### config.mk
export PLATFORM = asap7
export DESIGN_NAME = sys_out_fifo
export DESIGN_NICKNAME = d
export VERILOG_FILES = /design/src/rtl/sys_out_fifo.sv
export SDC_FILE = /design/constraint.sdc
export NUM_CORES = 1
export LEC_CHECK = 0
export ABC_AREA = 1
export BUFFER_PORTS_ARGS = -buffer_cell BUFx3_ASAP7_75t_R
export CORE_ASPECT_RATIO = 1.5
export CORE_UTILIZATION = 45
export CORNER = TC
export CTS_BUF_LIST = BUFx8_ASAP7_75t_R
export CTS_CLUSTER_SIZE = 12
export DETAILED_ROUTE_END_ITERATION = 16
export PLACE_DENSITY = 0.66
export SLEW_MARGIN = 30
export SYNTH_ARGS = -nofsm -noshare
export SYNTH_HDL_FRONTEND = slang
export SYNTH_SLANG_ARGS = --single-unit
export TNS_END_PERCENT = 20
### constraint.sdc
# times in ps, capacitances in fF
create_clock -name clk -period 600 [get_ports clk]
set_input_delay 60 -clock clk [delete_from_list [all_inputs] [get_ports clk]]
set_output_delay 60 -clock clk [all_outputs]
set_load 5 [all_outputs]
### src/rtl/sys_out_fifo.sv
// Output buffer for processor writes to the system output port.
// First-word fall-through FIFO; pushes that find it full are dropped and latch a sticky overflow flag.
module sys_out_fifo #(
    parameter int AW = 2,
    parameter int W  = 8
) (
    input  logic          clk,
    input  logic          rst,
    input  logic          wr_en,
    input  logic [W-1:0]  wr_data,
    output logic          out_valid,
    output logic [W-1:0]  out_data,
    input  logic          out_ready,
    output logic          full,
    output logic [AW:0]   count,
    output logic          ovf,
    input  logic          ovf_clr
);

    localparam int unsigned DEPTH = 2 ** AW;
    localparam logic [AW:0] DEPTH_CNT = (AW+1)'(DEPTH);

    logic [W-1:0]  mem [DEPTH];
    logic [AW-1:0] wr_ptr;
    logic [AW-1:0] rd_ptr;
    logic          pop;
    logic          push;
    logic          drop;

    assign out_valid = (count != '0);
    assign full      = (count == DEPTH_CNT);
    assign out_data  = mem[rd_ptr];

    // A full buffer still accepts a byte when the head leaves in the same cycle.
    assign pop  = out_valid & out_ready;
    assign push = wr_en & (~full | pop);
    assign drop = wr_en & full & ~pop;

    always_ff @(posedge clk) begin
        if (rst) begin
            wr_ptr <= '0;
            rd_ptr <= '0;
            count  <= '0;
            ovf    <= 1'b0;
            for (int unsigned i = 0; i < DEPTH; i++) begin
                mem[i] <= '0;
            end
        end else begin
            if (push) begin
                mem[wr_ptr] <= wr_data;
                wr_ptr      <= wr_ptr + 1'b1;
            end
            if (pop) begin
                rd_ptr <= rd_ptr + 1'b1;
            end
            if (push && !pop) begin
                count <= count + 1'b1;
            end else if (pop && !push) begin
                count <= count - 1'b1;
            end
            if (drop) begin
                ovf <= 1'b1;
            end else if (ovf_clr) begin
                ovf <= 1'b0;
            end
        end
    end

endmodule

Yosys cells after proc, flatten, opt, wreduce, memory -nomap -nowiden --
Memories as Yosys holds them, arrays and structs flattened. A register that Yosys moved wholly into a read port is not among the register bits. Cells that the tools add are included.
Storage, ports and cells: register bits after elaboration 8, memory bits (writable) 32, input bits 13, output and inout port bits 14, word-level logic and storage cells 39, memories kept 1
Memories:
- mem | words 4, bits a word 8, rd ports 1, clocked after Yosys merged registers in 1, write ports 4, line 23 | logic [W-1:0] mem [DEPTH];
Operators by class: add/subtract/negate cells 4, equal/unequal tests 1, multiplexer cells 14, bitwise operators 7, reductions and logical operators 8
Operators with widths (number):
- $mux W1 | 8
- $mux W8 | 1
- $reduce_or A8 Y1 | 1
- $mux W2 | 3
- $mux W3 | 2
- $add A2 B1 Y2 const B | 2
- $and A1 B1 Y1 | 4
- $reduce_bool A2 Y1 | 2
- $add A3 B1 Y3 const B | 1
- $eq A3 B3 Y1 const B | 1
- $reduce_bool A3 Y1 | 1
- $sub A3 B1 Y3 const B | 1
- $logic_and A1 B1 Y1 | 2
- $logic_not A1 Y1 | 2
- $not A1 Y1 | 2
- $or A1 B1 Y1 | 1

Logic depth before layout (Yosys ltp) --
Gate-level depths: netlist of run 1.
depth in word-level cells 9, mapped depth 8, gate-level depth less buffers 8

Worst setup path before layout of run 1 --
No wires, ideal clock.
path type flip-flop to output port, start register (tool-made name), end output out_data[2], arrival 205.5 ps, required time 540.0 ps, setup slack 334.5 ps, stages on the path, launching flop included 7, buffers on the path 2, cells stage by stage DFFHQNx1 BUFx2 INVx1 BUFx2 AO21x1 AO21x1 NAND2x1
RTL lines:
- to (decl) | line 12 | output logic [W-1:0] out_data,

==> results of run 1 <==
metrics by stage:
stage / util (%) / setup slack [ps] / instance area, um^2 / hold slack [ps] / total power [W]
2_1_floorplan: - / 335 / 30.5 / 64.2 / 0.000135
3_3_place_gp: 51.4 / 267 / 34.1 / 66.6 / 0.000146
3_5_place_dp: 51.4 / 263 / 34.1 / 66.8 / 0.000147
4_1_cts: 53.0 / 209 / 35.1 / 32.9 / 0.000203
5_1_grt: 53.0 / 194 / 35.1 / 32.8 / 0.000207
6_report: 53.0 / 210 / 35.1 / 32.7 / 0.000202
state kept, by name, indices dropped and copies added, names as in the netlist, named ones only:
name and count:
ovf 1, wr_ptr 2, count 3, rd_ptr 2, mem 32
layout by cell type, fill, tap and decap left out, drive strengths merged:
| cell | netlist | final |
|---|---|---|
| AND2 | 11 | 11 |
| AND3 | 6 | 6 |
| AND4 | 17 | 17 |
| AO21 | 57 | 57 |
| AOI21 | 4 | 4 |
| AOI211 | 1 | 1 |
| BUF | 10 | 31 |
| DFFHQN | 42 | 42 |
| INV | 56 | 59 |
| NAND2 | 35 | 35 |
| NAND3 | 2 | 2 |
| NOR2 | 8 | 8 |
| OA21 | 5 | 5 |
| OAI21 | 2 | 2 |
| OR2 | 1 | 1 |
| OR3 | 3 | 3 |
| OR4 | 7 | 7 |
cell type report:
cell class                      count  share of cell area, %
Multi-Input combinational cell    159                   42.4
Sequential cell                    42                   34.9
Inverter                           56                   7.05
Timing Repair Buffer               26                   6.47
Tap cell                           74                   6.14
Clock buffer                        5                   2.49
Clock inverter                      3                  0.539
cells by family (layout without fill, tap and decap cells):
group                  after synthesis  after routing  share of synthesized area (%)
and+or+nand+nor                     90             90                           28.1
AOI/OAI and AO/OA                   69             69                           20.9
buffers and inverters               66             90                           10.8
DFF                                 42             42                           40.2
metal layers:
layer	wire length [um]	GRT usage, %
M7	0	0
M6	0	0
M5	16	2.40
M4	40	2.45
M3	296	15.6
M2	216	13.9
power groups by stage:
stage           Clock, W  Combinational [W]  Sequential (W)
4_1_cts        0.0000587          0.0000496       0.0000942
3_5_place_dp           0          0.0000496       0.0000969
3_3_place_gp           0          0.0000495       0.0000969
2_1_floorplan          0          0.0000398       0.0000950
6_report       0.0000582          0.0000494       0.0000941
5_1_grt        0.0000615          0.0000515       0.0000944
path summary, 6_finish.rpt:
| check | to | slack (ps) |
|---|---|---|
| max reg2reg | mem[3][7]$_DFFE_PP_ | 265 |
| max | out_data[4] | 210 |
| min | count[0]$_SDFFE_PP0P_ | 33 |
| min reg2reg | wr_ptr[1]$_SDFFE_PP0P_ | 67 |
critical path, stage by stage (launching register included):
cell and delay, ps:
DFFHQNx1 101, INVx1 76, AO21x1 40, AO21x1 24
NAND2x1 12, BUFx3 24
==> reports/metrics.cfg, run 1 <==
[outcome]
outcome = finished clean

[synthesis]
synthMostInstantiatedCell = AO21x1
synth_sequential_area_ratio_pct = 40.2
post_synth_instance_area_um2 = 30.5
postSynthCellCount = 267
synth-async-reset-ratio_pct = 0
yosys_warnings = 1
postSynth.topFlopCell = DFFHQNx1
synth_area_leader_cell = DFFHQNx1
top_cells_by_area_in_the_synthesized_netlist = DFFHQNx1 40%, AO21x1 16%, NAND2x1 9.5%
syn_nets = 280
post_synth.cell_area_avg_um2 = 0.114
netlist_top_cells_count = 57 x AO21x1, 55 x INVx1, 42 x DFFHQNx1
post-synth-top-area-fraction_pct = 40.2
post_synth_num_cell_types = 22
postSynthRegisterBits = 42

[finish]
synthToLayoutAreaGrowth_pct = 15.4
final_net_count = 303
antenna_cells = 0
fillerInstances = 390
instances_no_fill = 365
multi_input_comb_area_um2 = 14.9
post_route_cells_drive_above_1_share_pct = 18.9
area.sequential_um2 = 12.2

[die]
initial_core_util_pct = 45.9
fp.coreArea_um2 = 66.4
io-pin-count = 27
floorplan.die.width_um = 8.72
total_die_area_um2 = 105
rows = 37
chip_height_um = 12.1

[routing]
initialDrtViolationCount = 34
via_per_inst = 5.74
detail-route-antenna-nets = 0
drt_pass1_iterations = 3
detail_route.wl_per_cell_um = 1.56
drc = 0
dr_total_vias = 2096
postRouteWirelength_um = 569

[flow_run]
drv_cap = 0

[cts]
post_cts.resized_instances = 0
cts_buffers = 5
cts.hold.buffers_added = 0
clkTransAtPathRegs_ps = 16
cts_tree = built
worst_skew_pair.late_latency_ps = 48
cts_max_level = 2
cts_root_buffer = BUFx8
clkSinkCount = 42
cts_setup_buffers = 0
clock_path_buffers = 2

[power]
pwr-share-comb_pct = 24.5
p_clk_share_pct = 28.9
seq_power_share_pct = 46.6
cellInternalPower_w = 0.000140
static-leakage-power_nw = 30.7
power.share.switching_pct = 30.7
power.net_switching_w = 0.0000618
ir_worst_vdd_mv = 1.25
pwr_density_cell_mw_per_mm2 = 5740

[place]
detailedPlacementHpwl_um = 419
io_buffers = 26
place_congestion = 0.530
placed_cells_incl_taps = 357

[grt]
groute.usage.overall_pct = 7.07
overflow = 0
grt_pass1_vias = 2091
first_pass_grt_wire_length_um = 947
grt_start_max_net_pins = 28

[critical_path]
worstPathArrival_ps = 330
worstSetupPathType = flop to output port
critical_path_peak_fanout = 17
end_kind = output port
setup.worst_path.start_class = flop
worst-r2r-cell-count = 7
regToRegStartpoint = count[0]$_SDFFE_PP0P_
wp_data_required_ps = 540

[min_path]
holdPathStages = 2
min_from = rst
min-delay-path-class = input port to flop

[timing]
largest_clock_skew_in_the_final_design_ps = 1.95
hold_viol = 0
unrepaired_setup_endpoints_after_global_routing = no
final-setup-viol-count = 0
worst_pin_slew_ps = 206
finalSetupTns_ps = 0
fmax_mhz = 2570
final.period_utilization_pct = 64.9
layout_min_cycle_time_ps = 390
worst_slew_margin_rel_pct = 35.7
maxSlewViolCount = 0

(Power assumes the default switching activity.)
==> run 2, diff against run 1 <==
- PLACE_DENSITY: 0.66 -> 0.68
- clock period: 600 -> 340 ps (I/O delays scaled with it)
==> reports/metrics.cfg, run 2 (synthesis gave the netlist of run 1 again) <==
[place]
io_buffers = 26
detailedPlacementHpwl_um = 421
post_placement_setup_slack_ps = 70.9
place_congestion = 0.514
placed_cells_incl_taps = 360

[finish]
post_route_cells_drive_above_1_share_pct = 19.4
instances_no_fill = 368
synthToLayoutAreaGrowth_pct = 16.5
largest_register_ffs = 32
final_net_count = 306
most-common-layout-cells = 57 x AO21x1, 56 x INVx1, 42 x DFFHQNx1, 33 x NAND2x1, 28 x BUFx3
antenna_cells = 0
most_common_cell_after_layout_fill_and_taps_aside = AO21x1
finalCoreUtilization_pct = 53.5
largest_registers = mem (32), count (3)
largest_register = mem

[cts]
cts_max_level = 2
cts.hold.buffers_added = 0
clkTransAtPathRegs_ps = 17
post_cts.resized_instances = 0
cts_tree = built
clkSinkCount = 42
cts_setup_buffers = 0
cts_root_buffer = BUFx8
cts_buffers = 5
clock_path_buffers = 2
worst_skew_pair.late_latency_ps = 48

[routing]
wl_m4_um = 35
detail_route.wl_per_cell_um = 1.55
top_layer = M5
via_per_inst = 5.74
dr_total_vias = 2114
postRouteWirelength_um = 570
initialDrtViolationCount = 37
m3_wirelength_um = 298
detail-route-antenna-nets = 0
drt_pass1_iterations = 2
drc = 0
drt-m2-wl_um = 224

[die]
fp.coreArea_um2 = 66.4
io-pin-count = 27
chip_height_um = 12.1
floorplan.die.width_um = 8.72
rows = 37
total_die_area_um2 = 105
initial_core_util_pct = 45.9

[grt]
grt_start_max_net_pins = 23
first_pass_grt_wire_length_um = 969
groute.usage.overall_pct = 7.06
overflow = 0
grt_pass1_vias = 2116

[critical_path]
setup.worst_path.start_class = flop
critical_path_peak_fanout = 9
worstSetupPathType = flop to output port
r2r_slack_ps = 75
regToRegStartpoint = count[0]$_SDFFE_PP0P_
end_kind = output port
wp_data_required_ps = 306
worstPathArrival_ps = 273

[timing]
unrepaired_setup_endpoints_after_global_routing = no
worst_slew_margin_rel_pct = 61.8
maxSlewViolCount = 0
final.period_utilization_pct = 90.4
final-setup-viol-count = 0
layout_min_cycle_time_ps = 307
hold_viol = 0
fmax_mhz = 3250
finalSetupTns_ps = 0
largest_clock_skew_in_the_final_design_ps = 2.23
finalWorstSetupSlack_ps = 32.6
worst_pin_slew_ps = 122

[power]
static-leakage-power_nw = 31.2
ir_worst_vdd_mv = 2.84
pwr_density_cell_mw_per_mm2 = 10100

[flow_run]
drv_cap = 0

[min_path]
min_from = rst
min-delay-path-class = input port to flop

[outcome]
outcome = finished clean

## run 2: worst max-delay path, cell delays in order, from the launching register on
cell      delay [ps]
DFFHQNx1          83
INVx1             46
AO21x1            32
AO21x1            24
NAND2x1           15
BUFx3             25
## run 2: layer usage
metal,GRT usage [%],vias up
M1,-,915
M2,14.9,1103
M3,15.6,81
M4,2.02,15
M5,1.58,0
M6,0,0
M7,0,-
## run 2: worst paths after layout
check             cells after the start                      end
setup / recovery                      5              out_data[7]
hold / removal                        2    count[0]$_SDFFE_PP0P_
setup reg to reg                      6  mem[0][2]$_SDFFCE_PN0P_
hold reg to reg                       1   wr_ptr[1]$_SDFFE_PP0P_
## run 2: through the flow
stage          instance area, um^2  hold WS, ps  power, W
5_1_grt                       35.5         7.20  0.000369
4_1_cts                       35.5         7.13  0.000361
2_1_floorplan                 30.5         42.2  0.000238
3_3_place_gp                  34.4         60.1  0.000260
6_report                      35.5         6.70  0.000359
3_5_place_dp                  34.4         59.6  0.000260
## run 2: power breakdown
part / switching (W) / leakage, nW / internal [W] / total (W)
Combinational: 0.0000540 / 20.5 / 0.0000367 / 0.0000907
Sequential: 0.00000565 / 9.30 / 0.000158 / 0.000164
Clock: 0.0000510 / 1.40 / 0.0000533 / 0.000104
Total: 0.000111 / 31.2 / 0.000248 / 0.000359
## run 2: layout make-up
type	instances	area, um^2
Fill cell	399	30.9
Multi-Input combinational cell	159	14.9
Sequential cell	42	12.2
Timing Repair Buffer	29	2.60
Inverter	56	2.48
Tap cell	74	2.16
Clock buffer	5	0.875
Clock inverter	3	0.204
